<file path="config.mk">
export PLATFORM = asap7
export DESIGN_NAME = reg_bus_reader
export DESIGN_NICKNAME = d
export VERILOG_FILES = /design/src/rtl/reg_bus_reader_pkg.sv /design/src/rtl/reg_bus_reader_onehot_dec.sv /design/src/rtl/reg_bus_reader.sv
export SDC_FILE = /design/constraint.sdc
export NUM_CORES = 1
export LEC_CHECK = 0
export ABC_CLOCK_PERIOD_IN_PS = 200
export BUFFER_PORTS_ARGS = -buffer_cell BUFx4_ASAP7_75t_R
export CAP_MARGIN = 20
export CORE_AREA = 1 1 7.4 7.6
export CORNER = BC
export DETAILED_ROUTE_END_ITERATION = 10
export DIE_AREA = 0 0 8.4 8.6
export GPL_TIMING_DRIVEN = 0
export HOLD_SLACK_MARGIN = 10.0
export PLACE_DENSITY_LB_ADDON = 0.25
export SYNTH_ARGS = -nofsm -noshare
export SYNTH_HDL_FRONTEND = slang
export SYNTH_SLANG_ARGS = --single-unit
</file>
<file path="constraint.sdc">
# times in ps, capacitances in fF
create_clock -name clk -period 200 [get_ports clk]
set_input_delay 10 -clock clk [delete_from_list [all_inputs] [get_ports clk]]
set_output_delay 10 -clock clk [all_outputs]
set_load 1 [all_outputs]
</file>
<file path="src/rtl/reg_bus_reader_pkg.sv">
// Shared constants and state encoding for the register-bank read sequencer.
// Bank geometry is common to the register bank, the bus model and the reader.
package reg_bus_reader_pkg;

    localparam int NREG = 4;
    localparam int W    = 8;
    localparam int AW   = 2;
    localparam int LW   = 2;

    typedef enum logic [1:0] {
        ST_IDLE = 2'd0,
        ST_SEL  = 2'd1,
        ST_CAP  = 2'd2,
        ST_VLD  = 2'd3
    } state_e;

endpackage

</file>
<file path="src/rtl/reg_bus_reader_onehot_dec.sv">
// Index-to-one-hot decoder with enable; all outputs low when en=0.
// Ports: en, idx[AW-1:0] in; onehot[NREG-1:0] out.
module onehot_dec #(
    parameter int AW   = 2,
    parameter int NREG = 4
) (
    input  logic            en,
    input  logic [AW-1:0]   idx,
    output logic [NREG-1:0] onehot
);

    always_comb begin
        onehot = '0;
        if (en) begin
            onehot[idx] = 1'b1;
        end
    end

endmodule

</file>
<file path="src/rtl/reg_bus_reader.sv">
// Read-side sequencer: selects bank registers, settles, captures, hands off.
// Ports: clk, rst (async low), req/addr/blen, q_bank, ready in;
//        oe, dout, valid, busy, last out.
module reg_bus_reader #(
    parameter int NREG = reg_bus_reader_pkg::NREG,
    parameter int W    = reg_bus_reader_pkg::W,
    parameter int AW   = reg_bus_reader_pkg::AW,
    parameter int LW   = reg_bus_reader_pkg::LW
) (
    input  logic              clk,
    input  logic              rst,
    input  logic              req,
    input  logic [AW-1:0]     addr,
    input  logic [LW-1:0]     blen,
    input  logic [NREG*W-1:0] q_bank,
    output logic [NREG-1:0]   oe,
    output logic [W-1:0]      dout,
    output logic              valid,
    input  logic              ready,
    output logic              busy,
    output logic              last
);

    import reg_bus_reader_pkg::*;

    state_e         state_q, state_d;
    logic [AW-1:0]  ptr_q, ptr_d;
    logic [LW-1:0]  cnt_q, cnt_d;
    logic [W-1:0]   dout_q, dout_d;
    logic           valid_q, valid_d;
    logic           last_q, last_d;

    always_ff @(posedge clk or negedge rst) begin
        if (!rst) begin
            state_q <= ST_IDLE;
            ptr_q   <= '0;
            cnt_q   <= '0;
            dout_q  <= '0;
            valid_q <= 1'b0;
            last_q  <= 1'b0;
        end else begin
            state_q <= state_d;
            ptr_q   <= ptr_d;
            cnt_q   <= cnt_d;
            dout_q  <= dout_d;
            valid_q <= valid_d;
            last_q  <= last_d;
        end
    end

    always_comb begin
        state_d = state_q;
        ptr_d   = ptr_q;
        cnt_d   = cnt_q;
        dout_d  = dout_q;
        valid_d = valid_q;
        last_d  = last_q;
        unique case (state_q)
            ST_IDLE: begin
                if (req) begin
                    ptr_d   = addr;
                    cnt_d   = blen;
                    state_d = ST_SEL;
                end
            end
            ST_SEL: begin
                state_d = ST_CAP;
            end
            ST_CAP: begin
                dout_d  = q_bank[int'(ptr_q)*W +: W];
                valid_d = 1'b1;
                last_d  = (cnt_q == '0);
                state_d = ST_VLD;
            end
            ST_VLD: begin
                if (ready) begin
                    valid_d = 1'b0;
                    if (cnt_q == '0) begin
                        last_d  = 1'b0;
                        state_d = ST_IDLE;
                    end else begin
                        // Index width equals log2(NREG), so +1 wraps the bank
                        cnt_d   = cnt_q - 1'b1;
                        ptr_d   = ptr_q + 1'b1;
                        state_d = ST_SEL;
                    end
                end
            end
            default: state_d = ST_IDLE;
        endcase
    end

    // Enable held across SEL and CAP from the same ptr, so no glitch between them
    onehot_dec #(
        .AW   (AW),
        .NREG (NREG)
    ) u_oe_dec (
        .en     ((state_q == ST_SEL) || (state_q == ST_CAP)),
        .idx    (ptr_q),
        .onehot (oe)
    );

    assign dout  = dout_q;
    assign valid = valid_q;
    assign last  = last_q;
    assign busy  = (state_q != ST_IDLE);

endmodule

</file>
<file path="asap7_excerpts/config.mk">
# Some lines of asap7/config.mk
# A value set with ?= is a default, which the design's own settings replace.
export DONT_USE_CELLS          = *x1p*_ASAP7* *xp*_ASAP7*
export DONT_USE_CELLS          += SDF* ICG*
export IO_PLACER_H             ?= M4
export IO_PLACER_V             ?= M5
export PLACE_DENSITY ?= 0.60
export MIN_ROUTING_LAYER       ?= M2
export MIN_CLK_ROUTING_LAYER   ?= M4
export MAX_ROUTING_LAYER       ?= M7
</file>
<file path="asap7_excerpts/tech.lef">
# Some lines of asap7/lef/asap7_tech_1x_201209.lef
LAYER M2
  TYPE ROUTING ;
  DIRECTION HORIZONTAL ;
  WIDTH 0.018 ;
  PITCH 0.045 0.036 ;
END M2
LAYER M3
  TYPE ROUTING ;
  DIRECTION VERTICAL ;
  PITCH 0.036 ;
  WIDTH 0.018 ;
END M3
LAYER M4
  TYPE ROUTING ;
  DIRECTION HORIZONTAL ;
  PITCH 0.048 ;
  WIDTH 0.024 ;
END M4
LAYER M5
  TYPE ROUTING ;
  DIRECTION VERTICAL ;
  PITCH 0.048 ;
  WIDTH 0.024 ;
END M5
LAYER M6
  TYPE ROUTING ;
  DIRECTION HORIZONTAL ;
  PITCH 0.064 ;
  WIDTH 0.032 ;
END M6
LAYER M7
  TYPE ROUTING ;
  DIRECTION VERTICAL ;
  PITCH 0.064 ;
  WIDTH 0.032 ;
  TYPE ROUTING ;
  DIRECTION VERTICAL ;
END M7
# Some lines of asap7/lef/asap7sc7p5t_28_R_1x_220121a.lef
SITE asap7sc7p5t
  CLASS CORE ;
  SIZE 0.054 BY 0.270 ;
END asap7sc7p5t
</file>
<file path="asap7_excerpts/setRC.tcl">
# Some lines of asap7/setRC.tcl
# kohm/um and fF/um, for estimates until the routed wires are extracted.
set_layer_rc -layer M2 -resistance 4.62311E-02 -capacitance 1.84542E-01
set_layer_rc -layer M3 -resistance 3.63251E-02 -capacitance 1.53955E-01
set_layer_rc -layer M4 -resistance 2.03083E-02 -capacitance 1.89434E-01
set_layer_rc -layer M5 -resistance 1.93005E-02 -capacitance 1.71593E-01
set_layer_rc -layer M6 -resistance 1.18619E-02 -capacitance 1.76146E-01
set_layer_rc -layer M7 -resistance 1.25311E-02 -capacitance 1.47030E-01
set_wire_rc -signal -resistance 3.23151E-02 -capacitance 1.73323E-01
set_wire_rc -clock -resistance 5.13971E-02 -capacitance 1.44549E-01
</file>
<file path="asap7_excerpts/cells.lib">
/* An excerpt, not the whole library; the values are those that the flow read. It holds, for a
   selection of cell families, the type with the most instances after synthesis of the first run. It
   also covers part of the worst setup path after synthesis of the first run. Delay tables are given
   for some arcs of that path, cut to the rows and columns near its slews and loads. Where several
   tables fit an arc's edges, the slowest sets its delay; tables that set no delay on this path are
   left out. Units and nominal conditions, the same in each file, are given once. Everything else is
   left out. */
/* asap7/lib/NLDM/asap7sc7p5t_AO_RVT_FF_nldm_211120.lib.gz */
library (asap7sc7p5t_AO_RVT_FF_nldm_211120) {
  delay_model : table_lookup;
  capacitive_load_unit (1,ff);
  leakage_power_unit : "1pW";
  time_unit : "1ps";
  voltage_unit : "1V";
  nom_temperature : 0;
  nom_voltage : 0.77;
  operating_conditions (PVT_0P77V_0C) {
    process : 1;
    temperature : 0;
    voltage : 0.77;
  }
  lu_table_template (delay_template_7x7_x1) {
    variable_1 : input_net_transition;
    variable_2 : total_output_net_capacitance;
  }
  cell (AOI21x1_ASAP7_75t_R) {
    area : 0.11664;
    pin (Y) {
      direction : output;
      function : "(!A1 * !B) + (!A2 * !B)";
      timing () {
        related_pin : "B";
        timing_sense : negative_unate;
        timing_type : combinational;
        when : "(A1 * !A2)";
        cell_rise (delay_template_7x7_x1) {
          index_1 ("5, 10");
          index_2 ("5.76, 11.52");
          values ( \
            "20.5693, 35.1955", \
            "22.0752, 36.696" \
          );
        }
      }
    }
    pin (A1) {
      direction : input;
      capacitance : 1.23979;
      rise_capacitance : 1.22328;
      fall_capacitance : 1.23979;
    }
    pin (A2) {
      direction : input;
      capacitance : 1.08977;
      rise_capacitance : 1.08884;
      fall_capacitance : 1.08977;
    }
    pin (B) {
      direction : input;
      capacitance : 1.24162;
      rise_capacitance : 1.24162;
      fall_capacitance : 1.23913;
    }
  }
}
/* asap7/lib/NLDM/asap7sc7p5t_INVBUF_RVT_FF_nldm_220122.lib.gz */
library (asap7sc7p5t_INVBUF_RVT_FF_nldm_211120) {
  lu_table_template (delay_template_7x7_x1) {
    variable_1 : input_net_transition;
    variable_2 : total_output_net_capacitance;
  }
  cell (BUFx6f_ASAP7_75t_R) {
    area : 0.1458;
    pin (Y) {
      direction : output;
      function : "A";
      timing () {
        related_pin : "A";
        timing_sense : positive_unate;
        timing_type : combinational;
        cell_fall (delay_template_7x7_x1) {
          index_1 ("10, 20, 40");
          index_2 ("5.76, 11.52");
          values ( \
            "14.9841, 17.745", \
            "18.0847, 20.795", \
            "22.59, 25.426" \
          );
        }
      }
    }
    pin (A) {
      direction : input;
      capacitance : 1.33316;
      rise_capacitance : 1.33316;
      fall_capacitance : 1.32962;
    }
  }
  cell (INVx1_ASAP7_75t_R) {
    area : 0.04374;
    leakage_power () {
      value : 32.6162;
    }
    pin (Y) {
      direction : output;
      function : "!A";
    }
    pin (A) {
      direction : input;
      capacitance : 0.683716;
      rise_capacitance : 0.683678;
      fall_capacitance : 0.683716;
    }
  }
}
/* asap7/lib/NLDM/asap7sc7p5t_OA_RVT_FF_nldm_211120.lib.gz */
library (asap7sc7p5t_OA_RVT_FF_nldm_211120) {
  lu_table_template (delay_template_7x7_x1) {
    variable_1 : input_net_transition;
    variable_2 : total_output_net_capacitance;
  }
  cell (OA21x2_ASAP7_75t_R) {
    area : 0.10206;
    pin (Y) {
      direction : output;
      function : "(A1 * B) + (A2 * B)";
      timing () {
        related_pin : "A2";
        timing_sense : positive_unate;
        timing_type : combinational;
        cell_rise (delay_template_7x7_x1) {
          index_1 ("5, 10, 20, 40, 80, 160");
          index_2 ("1.44, 2.88");
          values ( \
            "15.2143, 17.7537", \
            "16.5926, 19.1316", \
            "19.3188, 21.8512", \
            "23.0486, 25.6471", \
            "27.9889, 30.6304", \
            "34.1235, 36.9987" \
          );
        }
      }
    }
    pin (A1) {
      direction : input;
      capacitance : 0.618357;
      rise_capacitance : 0.61012;
      fall_capacitance : 0.618357;
    }
    pin (A2) {
      direction : input;
      capacitance : 0.64849;
      rise_capacitance : 0.64849;
      fall_capacitance : 0.648421;
    }
    pin (B) {
      direction : input;
      capacitance : 0.636321;
      rise_capacitance : 0.636321;
      fall_capacitance : 0.629252;
    }
  }
}
/* asap7/lib/NLDM/asap7sc7p5t_SIMPLE_RVT_FF_nldm_211120.lib.gz */
library (asap7sc7p5t_SIMPLE_RVT_FF_nldm_250407) {
  lu_table_template (delay_template_7x7) {
    variable_1 : input_net_transition;
    variable_2 : total_output_net_capacitance;
  }
  cell (AND3x4_ASAP7_75t_R) {
    area : 0.20412;
    pin (Y) {
      direction : output;
      function : "(A * B * C)";
      timing () {
        related_pin : "C";
        timing_sense : positive_unate;
        timing_type : combinational;
        cell_fall (delay_template_7x7) {
          index_1 ("10, 20");
          index_2 ("2.88, 5.76");
          values ( \
            "21.7647, 24.2998", \
            "25.2036, 27.7414" \
          );
        }
      }
    }
    pin (A) {
      direction : input;
      capacitance : 1.08526;
      rise_capacitance : 1.08323;
      fall_capacitance : 1.08526;
    }
    pin (B) {
      direction : input;
      capacitance : 1.04071;
      rise_capacitance : 1.04071;
      fall_capacitance : 1.00843;
    }
    pin (C) {
      direction : input;
      capacitance : 1.07619;
      rise_capacitance : 1.07619;
      fall_capacitance : 1.0428;
    }
  }
  cell (NAND2x1_ASAP7_75t_R) {
    area : 0.08748;
    cell_leakage_power : 73.0228;
    leakage_power () {
      value : 73.0228;
    }
    pin (Y) {
      direction : output;
      function : "(!A) + (!B)";
    }
    pin (A) {
      direction : input;
      capacitance : 1.07898;
      rise_capacitance : 1.07898;
      fall_capacitance : 1.04531;
    }
    pin (B) {
      direction : input;
      capacitance : 1.08055;
      rise_capacitance : 1.07894;
      fall_capacitance : 1.08055;
    }
  }
}
/* asap7/lib/NLDM/asap7sc7p5t_SEQ_RVT_FF_nldm_220123.lib */
library (asap7sc7p5t_SEQ_RVT_FF_nldm_220123) {
  lu_table_template (delay_template_7x7) {
    variable_1 : input_net_transition;
    variable_2 : total_output_net_capacitance;
  }
  cell (DFFASRHQNx1_ASAP7_75t_R) {
    area : 0.37908;
    leakage_power () {
      value : 190.671;
    }
    pin (QN) {
      direction : output;
      function : "IQN";
      timing () {
        related_pin : "CLK";
        timing_sense : non_unate;
        timing_type : rising_edge;
        cell_fall (delay_template_7x7) {
          index_1 ("5, 10, 20");
          index_2 ("0.72, 1.44, 2.88");
          values ( \
            "36.5224, 40.4407, 46.7566", \
            "38.0546, 41.9779, 48.2945", \
            "40.8568, 44.7739, 51.0991" \
          );
        }
      }
    }
    pin (CLK) {
      direction : input;
      capacitance : 0.503152;
      rise_capacitance : 0.503152;
      fall_capacitance : 0.502958;
    }
    pin (D) {
      direction : input;
      capacitance : 0.623429;
      rise_capacitance : 0.623429;
      fall_capacitance : 0.620511;
    }
    pin (RESETN) {
      direction : input;
      capacitance : 0.802909;
      rise_capacitance : 0.802909;
      fall_capacitance : 0.800303;
    }
    pin (SETN) {
      direction : input;
      capacitance : 1.16446;
      rise_capacitance : 1.16211;
      fall_capacitance : 1.16446;
    }
    ff (IQN,IQNN) {
      clear : "!SETN";
      clocked_on : "CLK";
      next_state : "!D";
      preset : "!RESETN";
    }
  }
}
</file>
* Word-level counts from Yosys, hierarchy flattened
Index checks and enable logic that the tools add are counted.
** Cells by class
- $add $sub $neg :: 2
- Order comparisons :: 2
- Equality and inequality tests :: 7
- Shifts and indexed selects :: 1
- Multiplexer cells :: 20
- Reductions and logical operators :: 11
** Operators by type and width (number)
- variable part select 32 x 6 -> 8 bit :: 1
- 2-to-1 mux 2 bit :: 8
- != test 2 bit, second input constant :: 4
- one-hot mux 2 bit (2 select lines) :: 2
- one-hot mux 2 bit (4 select lines) :: 1
- nonzero test 2 bit :: 3
- 2-to-1 mux 1 bit :: 5
- == test 2 bit, second input constant :: 2
- logical NOT 2 bit :: 2
- 2-to-1 mux 4 bit :: 1
- one-hot mux 1 bit (2 select lines) :: 2
- AND reduction 2 bit :: 2
- AND reduction 4 bit :: 1
- < comparator 2 x 3 -> 1 bit, second input constant :: 1
- AND reduction 3 bit :: 1
- adder 2 x 1 -> 2 bit, second input constant :: 1
- demux 1 bit (select 2 bit) :: 1
- == test 2 x 1 -> 1 bit, second input constant :: 1
- greater-or-equal comparator 2 x 1 -> 1 bit, second input constant :: 1
- subtractor 2 x 1 -> 2 bit, second input constant :: 1
- logical AND 1 bit :: 1
- logical OR 1 bit :: 1
** Storage, ports and cells
- Register bits after elaboration :: 16
- Bits of input ports :: 40
- Logic and storage cells :: 49

* Longest topological paths before layout
Gate-level depths: netlist of the first run.
- Depth after elaboration :: 5
- Mapped depth :: 5
- Depth with buffers taken out :: 4

* Hierarchy
Synthesis of the first run repeated with hierarchy kept, for this count alone.
** Second synthesis, totals
- Cells, all modules :: 123
- Area, all modules :: 19.362 um^2
** By module, submodules not included
- reg_bus_reader :: instances 1, cells each 117, area each 18.852 um^2, seq. area each 6.065 um^2
- onehot_dec :: instances 1, cells each 6, area each 0.510 um^2, seq. area each 0.000 um^2

* Worst setup path before layout of the first run
OpenSTA, ideal clock, no wires.
- Path kind :: flip-flop to flip-flop
- Start :: register state_q[1]
- End :: register ptr_q[1]
- Arrival :: 138.4 ps
- Path slack :: 46.9 ps
- Cell stages (with the launch flop) :: 6
- Path buffers :: 1
- Cells stage by stage :: DFFASRHQNx1 > BUFx6f > AND3x4 > AOI21x1 > OA21x2 > OA21x2
** Between the ends
- Word-level cells in the longest chain between the ends :: 3
- Elaborated cells on any way between the ends :: 8
** Ends and longest elaborated chain
- from (decl) :: RTL line reg_bus_reader.sv:26 : state_e state_q, state_d;
- from (signal assigned) :: RTL line reg_bus_reader.sv:42 : state_q <= state_d;
- == test 2 bit or logical NOT 2 bit (tied branches) :: RTL line reg_bus_reader.sv:58 : unique case (state_q)
- != test 2 bit (no line) or nonzero test 2 bit (tied branches)
- AND reduction 4 bit (no line)
- to (signal assigned) :: RTL line reg_bus_reader.sv:43 : ptr_q <= ptr_d;
- to (decl) :: RTL line reg_bus_reader.sv:27 : logic [AW-1:0] ptr_q, ptr_d;
Several ways; a longest one is shown, not always the timed one.
A chain may end at the register's enable or synchronous reset.

* Worst setup path in the final report of the first run
- Start :: register state_q[0]
- End :: output oe[1]
** Between the ends
- Word-level cells in the longest chain between the ends :: 3
- Elaborated cells on any way between the ends :: 4
** Ends and longest elaborated chain
- == test 2 x 1 -> 1 bit or == test 2 bit (tied branches) :: RTL line reg_bus_reader.sv:98 : .en ((state_q == ST_SEL) || (state_q == ST_CAP)),
- logical OR 1 bit * :: RTL line reg_bus_reader.sv:98
- 2-to-1 mux 4 bit * :: RTL line reg_bus_reader_onehot_dec.sv:14 : if (en) begin
- to (decl) :: RTL line reg_bus_reader.sv:16 : output logic [NREG-1:0] oe,
Every way passes the cells marked *; elsewhere a longest branch is shown, timed or not.

* Use of the excerpt's cells after synthesis of the first run
** Cells by type
- INVx1 :: number 26, area of all instances 1.137 um^2
- DFFASRHQNx1 :: number 16, area of all instances 6.065 um^2
- NAND2x1 :: number 15, area of all instances 1.312 um^2
- OA21x2 :: number 5, area of all instances 0.510 um^2
- BUFx6f :: number 2, area of all instances 0.292 um^2
- AND3x4 :: number 1, area of all instances 0.204 um^2
- AOI21x1 :: number 1, area of all instances 0.117 um^2
- types not in the excerpt (26) :: number 71, area of all instances 7.786 um^2
- all cells :: number 137, area of all instances 17.423 um^2

* Slew, load and delay along the worst setup path after synthesis of the first run
OpenSTA, ideal clock, no wires.
** Start of the path
- Path kind :: flip-flop to flip-flop
- Clock arrival at the launching flip-flop :: 0.0 ps
** Arcs
- DFFASRHQNx1 :: arc CLK to QN, transitions rise to fall, slew at the input 0.0 ps, fanout 1, load capacitance 1.33 fF, cell delay 38.3 ps, output arrival 38.3 ps
- BUFx6f :: arc A to Y, transitions fall to fall, slew at the input 18.3 ps, fanout 9, load capacitance 8.89 fF, cell delay 19.0 ps, output arrival 57.3 ps
- AND3x4 :: arc C to Y, transitions fall to fall, slew at the input 11.2 ps, fanout 3, load capacitance 3.06 fF, cell delay 22.3 ps, output arrival 79.7 ps
- AOI21x1 :: arc B to Y, transitions fall to rise, slew at the input 9.1 ps, fanout 7, load capacitance 6.05 fF, cell delay 22.5 ps, output arrival 102.2 ps
- OA21x2 :: arc A2 to Y, transitions rise to rise, slew at the input 41.2 ps, fanout 1, load capacitance 0.65 fF, cell delay 21.8 ps, output arrival 124.0 ps
- OA21x2 :: arc A2 to Y, transitions rise to rise, slew at the input 7.3 ps, fanout 1, load capacitance 0.62 fF, cell delay 14.4 ps, output arrival 138.4 ps
** At the end point
- Arrival :: 138.4 ps
- Data required time :: 185.3 ps
- Path slack :: 46.9 ps

==> impl_metrics.json, run 1 <==
{
  "r2r-end": "dout[1]",
  "post-route-min-period_ps": 182,
  "io_pins": 55,
  "pre_cts_slack_ps": 38.8,
  "port_buffers": 54,
  "antenna_cells": 0,
  "finalNetCount": 263,
  "layout_common_cells": "BUFx4 (54), INVx1 (26), DFFASRHQNx1 (16), TIEHIx1 (16)",
  "ctsResizeCount": 0,
  "clk_path_buf_depth": 2,
  "dieArea_um2": 72.2,
  "r2r-start": "ptr_q[0]",
  "tightest_slew_ps": 53.9,
  "async_flop_share_pct": 100,
  "dp_cells": 254,
  "p_leak_nw": 14.3,
  "critical_path_class": "reg -> out",
  "insertion_delay_ps": 32,
  "tns_ps": 0,
  "finalWorstSetupSlack_ps": 17.6,
  "gr-usage-all-layers_pct": 7.00,
  "fin_hold_ws_ps": 14.7,
  "synth_cell_type_count": 33,
  "place_area_um2": 25.0,
  "ant_nets": 0,
  "min_from": "q_bank[19]",
  "setup-violations-final": 0,
  "grt_pass1_wl_um": 638,
  "ys.warnings.count": 1,
  "fmax_ghz": 5.48,
  "drt_iter0_markers": 26,
  "firstDrtPassIters": 3,
  "regToRegSetupSlack_ps": 36,
  "ys.flop_type": "DFFASRHQNx1",
  "routed_wirelength_um": 391,
  "ys_ff_latch": 16,
  "avgViaCountPerCell": 5.60,
  "swShare_pct": 37.8,
  "layout_commonest_cell": "BUFx4",
  "end_kind": "output pin",
  "htreeDepth": 1,
  "cap_violations": 0,
  "finalNonFillerCells": 269,
  "power.share.clock_pct": 5.5,
  "p_total_mw": 1.03,
  "synth_cells": 137,
  "grt_pass1_vias": 1550,
  "ir_drop_uv": 6950,
  "numCtsBuffers": 3,
  "finalMaxSlewViolations": 0,
  "dieHeight_um": 8.60,
  "die_x_um": 8.40,
  "hold_end": "dout[3]",
  "start_kind": "flip-flop",
  "cts_root_buffer": "BUFx2",
  "power_frac_comb_pct": 70.0,
  "clkTransAtPathRegs_ps": 20,
  "rsz0062_at_grt": "no",
  "gp_congestion": 0.477,
  "r2r_cells": 4,
  "status": "finished clean",
  "grt-ovfl-total": 0,
  "whs_path_depth": 3,
  "synth_area_um2": 17.4,
  "worst_ep_required_time_ps": 190,
  "num_rows": 24,
  "seqPwrFrac_pct": 24.5,
  "hold_violations": 0,
  "power_density_mw_per_mm2": 39700,
  "cts_tree": "done",
  "drcViolationCount": 0,
  "clock_sinks": 16,
  "wl_per_cell_um": 1.45,
  "grt_max_degree": 17,
  "final_layout_size_suffix_gt1_share_pct": 51.6,
  "p_int_mw": 0.644,
  "hp-class": "in -> reg",
  "place_hpwl_um": 323,
  "slew_headroom_pct": 83.2,
  "post-route-util_pct": 63.2,
  "syn_avg_cell_area_um2": 0.127,
  "vias": 1507,
  "coreArea_um2": 41.3,
  "crit_fanout": 10,
  "fin_area_um2": 26.1,
  "start_util_pct": 42.2,
  "period_share_pct": 91.2,
  "syn2layout_area_growth_pct": 49.7,
  "ys_seq_area_share_pct": 34.8,
  "cp.arrival_ps": 172,
  "finClkSkew_ps": 1.89,
  "power_switching_mw": 0.391
}
## how the worst max path moves through the flow
stage | from | end | slack, ps | cells past startpoint
floorplan | state_q[1] | ptr_q[1] | 47 | 5
global placement | ptr_q[0] | dout[5] | 39 | 4
detailed placement | ptr_q[0] | dout[5] | 39 | 4
CTS | state_q[0] | oe[1] | 16 | 4
global route | state_q[0] | oe[1] | 12 | 4
finish | state_q[0] | oe[1] | 18 | 4
## registers in the layout, summed over array words and instances, names as in the netlist
name	count
state_q	2
ptr_q	2
cnt_q	2
last	1
valid	1
dout	8
## synth_stat cells, types with 2 or more instances
cell / instances / share of area, %
OR3x1: 5 / 2.5
DFFASRHQNx1: 16 / 35
NAND2x1: 15 / 7.5
OAI21x1: 7 / 4.7
AO21x2: 2 / 1.2
INVx1: 26 / 6.5
BUFx6f: 2 / 1.7
OA211x2: 11 / 7.4
BUFx3: 2 / 1.0
OA21x2: 5 / 2.9
NOR2x1: 4 / 2.0
AND3x1: 4 / 2.0
AND2x2: 9 / 4.5
AO222x2: 2 / 2.0
AO21x1: 9 / 4.5
## routing by layer
metal / up-vias / wire length [um] / GRT usage [%]
M1: 608 / - / -
M2: 772 / 126 / 13.1
M3: 85 / 193 / 14.4
M4: 42 / 32 / 1.66
M5: 0 / 38 / 4.85
M6: 0 / 0 / 0
M7: - / 0 / 0
## what timing repair did
action / in CTS / in global routing
endpoints found under the setup margin: 0 / 0
hold buffers: 12 / 0
endpoints found under the hold margin: 23 / 0
setup buffers: 0 / 0
## power by group through the flow
stage | clock (mW) | sequential (mW) | combinational, mW
6_report | 0.0571 | 0.253 | 0.725
5_1_grt | 0.0610 | 0.256 | 0.753
4_1_cts | 0.0579 | 0.254 | 0.729
3_5_place_dp | 0 | 0.258 | 0.722
3_3_place_gp | 0 | 0.257 | 0.718
2_1_floorplan | 0 | 0.252 | 0.554
## layout make-up
cell class / instances / area, um2
sequential: 16 / 6.07
inverter: 27 / 1.20
multi-input combinational: 86 / 9.10
fill: 225 / 15.2
clock buffer: 3 / 0.219
tie: 16 / 0.700
timing repair buffer: 66 / 6.39
buffer: 7 / 1.02
tap: 48 / 1.40
## cell families (layout without fill, tap and decap cells)
kind of cell    count (synthesis)  after routing  share of synthesized area (%)
xor+xnor                        1              1                          0.921
simple gates                   42             42                           22.4
flops                          16             16                           34.8
buf+inv                        34            103                           12.7
other cells                     1             16                          0.251
compound gates                 43             43                           28.9
## worst max-delay path: stages, from the launching register on
cell and delay, ps:
DFFASRHQNx1 47, BUFx3 25, XOR2x2 31, AND3x1 19, BUFx4 18
(Power assumes the default switching activity.)
==> run 2, diff against run 1 <==
--- a/config.mk
+++ b/config.mk
@@ -5,13 +5,14 @@
 export SDC_FILE = /design/constraint.sdc
 export NUM_CORES = 1
 export LEC_CHECK = 0
+export ABC_AREA = 1
 export ABC_CLOCK_PERIOD_IN_PS = 200
 export BUFFER_PORTS_ARGS = -buffer_cell BUFx4_ASAP7_75t_R
 export CAP_MARGIN = 20
-export CORE_AREA = 1 1 7.4 7.6
+export CORE_AREA = 1 1 7.7 7.9
 export CORNER = BC
 export DETAILED_ROUTE_END_ITERATION = 10
-export DIE_AREA = 0 0 8.4 8.6
+export DIE_AREA = 0 0 8.7 8.9
 export GPL_TIMING_DRIVEN = 0
 export HOLD_SLACK_MARGIN = 10.0
 export PLACE_DENSITY_LB_ADDON = 0.25
==> run 2 against run 1 <==
  * Sequential power fell by 2%
  * Clock skew rose by 0.26 ps
  * Critical path depth rose by 2
  * Combinational power rose by 24%
  * Clock power rose by 48%
  * Area after synthesis rose by 12%
  * Count of clock-buffer cells in the layout rose by 1
  * Non-clock buffer count rose by 23
  * Fmax fell by 2.5%
  * Die area rose by 7.2%
  * Largest cell class unchanged
==> impl_metrics.json, run 2 <==
{
  "dieHeight_um": 8.90,
  "grt_pass1_wl_um": 715,
  "worst_ep_required_time_ps": 190,
  "clk_path_buf_depth": 2,
  "r2r_cells": 7,
  "fmax_ghz": 5.35,
  "synth_area_um2": 19.6,
  "cts_root_buffer": "BUFx2",
  "syn2layout_area_growth_pct": 54.9,
  "tightest_slew_ps": 54.5,
  "end_kind": "output pin",
  "p_total_mw": 1.23,
  "gr-usage-all-layers_pct": 7.28,
  "layout_commonest_cell": "NAND2x1",
  "routed_wirelength_um": 425,
  "drt_iter0_markers": 13,
  "io_pins": 55,
  "ant_nets": 0,
  "min_from": "addr[0]",
  "synth_comb_area_leader": "simple AND/OR/NAND/NOR gates",
  "use_m2_pct": 15.1,
  "coreArea_um2": 44.8,
  "synth_cell_type_count": 19,
  "crit_fanout": 10,
  "multi_input_area_um2": 11.7,
  "critical_path_class": "reg -> out",
  "synth_commonest_cells": "NAND2x1 (55), INVx1 (20), OAI21x1 (18)",
  "cap_violations": 0,
  "port_buffers": 54,
  "power_density_mw_per_mm2": 40500,
  "yosysTopAreaCell": "DFFASRHQNx1",
  "synth_simple_gate_area_share_pct": 41.2,
  "synth_area_leaders": "DFFASRHQNx1 (31%), NAND2x1 (25%), OAI21x1 (11%)",
  "vias": 1649,
  "firstDrtPassIters": 2,
  "grt_max_degree": 17,
  "ys_ff_latch": 16,
  "ys.warnings.count": 1,
  "slew_headroom_pct": 83.0,
  "status": "finished clean",
  "post-route-util_pct": 67.6,
  "insertion_delay_ps": 33,
  "r2r-end": "dout[2]",
  "netlist.area_leader.share_pct": 31.0,
  "place_hpwl_um": 318,
  "synth_compound_area_share_pct": 18.6,
  "ys.flop_type": "DFFASRHQNx1",
  "drcViolationCount": 0,
  "finalMaxSlewViolations": 0,
  "place_area_um2": 27.2,
  "clkTransAtPathRegs_ps": 23,
  "dieArea_um2": 77.4,
  "syn_avg_cell_area_um2": 0.122,
  "die_x_um": 8.70,
  "fin_area_um2": 30.3,
  "synthAdderAreaFrac_pct": 0,
  "finClkSkew_ps": 2.15,
  "wl_per_cell_um": 1.33,
  "ir_drop_uv": 7880,
  "htreeDepth": 1,
  "fin_hold_ws_ps": 14.7,
  "cp.arrival_ps": 177,
  "final_layout_size_suffix_gt1_share_pct": 42.6,
  "start_kind": "flip-flop",
  "cts_tree": "done",
  "p_leak_nw": 17.4,
  "numCtsBuffers": 3,
  "synth_most_common_cell": "NAND2x1",
  "rsz0062_at_grt": "no",
  "grt-ovfl-total": 0,
  "hp-class": "in -> reg",
  "async_flop_share_pct": 100,
  "use_m3_pct": 14.0,
  "busiest_layer": "M2",
  "whs_path_depth": 5,
  "clock_sinks": 16,
  "regToRegSetupSlack_ps": 18,
  "hold_violations": 0,
  "antenna_cells": 0,
  "gp_congestion": 0.482,
  "hold_end": "ptr_q[0]",
  "num_rows": 25,
  "synth-xor-area-share_pct": 0,
  "start_util_pct": 43.7,
  "synth_cells": 160,
  "r2r-start": "state_q[0]",
  "tns_ps": 0,
  "setup-violations-final": 0,
  "seq_area_um2": 6.07,
  "avgViaCountPerCell": 5.15,
  "period_share_pct": 93.5,
  "finalNetCount": 311,
  "m4_usage_pct": 2.91,
  "grt_pass1_vias": 1654,
  "post-route-min-period_ps": 187,
  "largest_reg_flops": 8,
  "ys_seq_area_share_pct": 31.0,
  "nFillCells": 265,
  "layout_common_cells": "NAND2x1 (55), BUFx4 (54), BUFx2 (39)"
}
==> run 2: worst max-delay path by stage <==
stage                   end        from  cells past startpoint  slack (ps)
finish                oe[3]  state_q[1]                      6          13
detailed placement  dout[2]  state_q[0]                      5          35
floorplan           dout[2]  state_q[0]                      5          46
global placement    dout[2]  state_q[0]                      5          36
global route          oe[0]  state_q[1]                      6           6
CTS                   oe[0]  state_q[0]                      5         0.1
==> run 2: layer usage <==
layer / vias to the layer above / wire (um)
M1: 701 / -
M2: 828 / 164
M3: 87 / 191
M4: 33 / 39
M5: 0 / 30
M6: 0 / 0
M7: - / 0
==> run 2: cells by family after synthesis <==
logic type / Yosys count
simple gates: 83
compound gates: 34
buf+inv: 26
flops: 16
other cells: 1
==> run 2: what timing repair did <==
action,4_1_cts,5_1_grt
resized for setup,0,1
hold buffers,36,0
setup buffers,0,1
endpoints found under the hold margin,31,0
setup endpoints to repair,0,4
==> run 2: final cells by class <==
type / instances / share of cell area, %
Inverter: 21 / 3.27
Tap cell: 50 / 4.81
Multi-Input combinational cell: 117 / 38.6
Timing Repair Buffer: 91 / 27.1
Clock buffer: 4 / 1.30
Buffer: 5 / 2.60
Sequential cell: 16 / 20.0
Tie cell: 16 / 2.31
==> run 2: through the flow <==
stage,instances,setup WS (ps)
2_1_floorplan,175,45.8
3_3_place_gp,279,36.0
3_5_place_dp,279,35.0
4_1_cts,319,0.136
5_1_grt,320,6.13
6_report,320,13.0
==> run 2: critical path, cell delays in order, from the launching register on <==
cell         delay, ps
DFFASRHQNx1         45
BUFx6f              19
NOR2x2              12
BUFx12f             18
INVx2               10
AND3x1              19
BUFx4               18
==> run 2: where the power goes <==
part	switching (mW)	internal, mW	leakage (nW)
registers	0.0383	0.210	1.85
clock network	0.0418	0.0428	0.283
logic	0.490	0.407	15.3
total	0.570	0.659	17.4
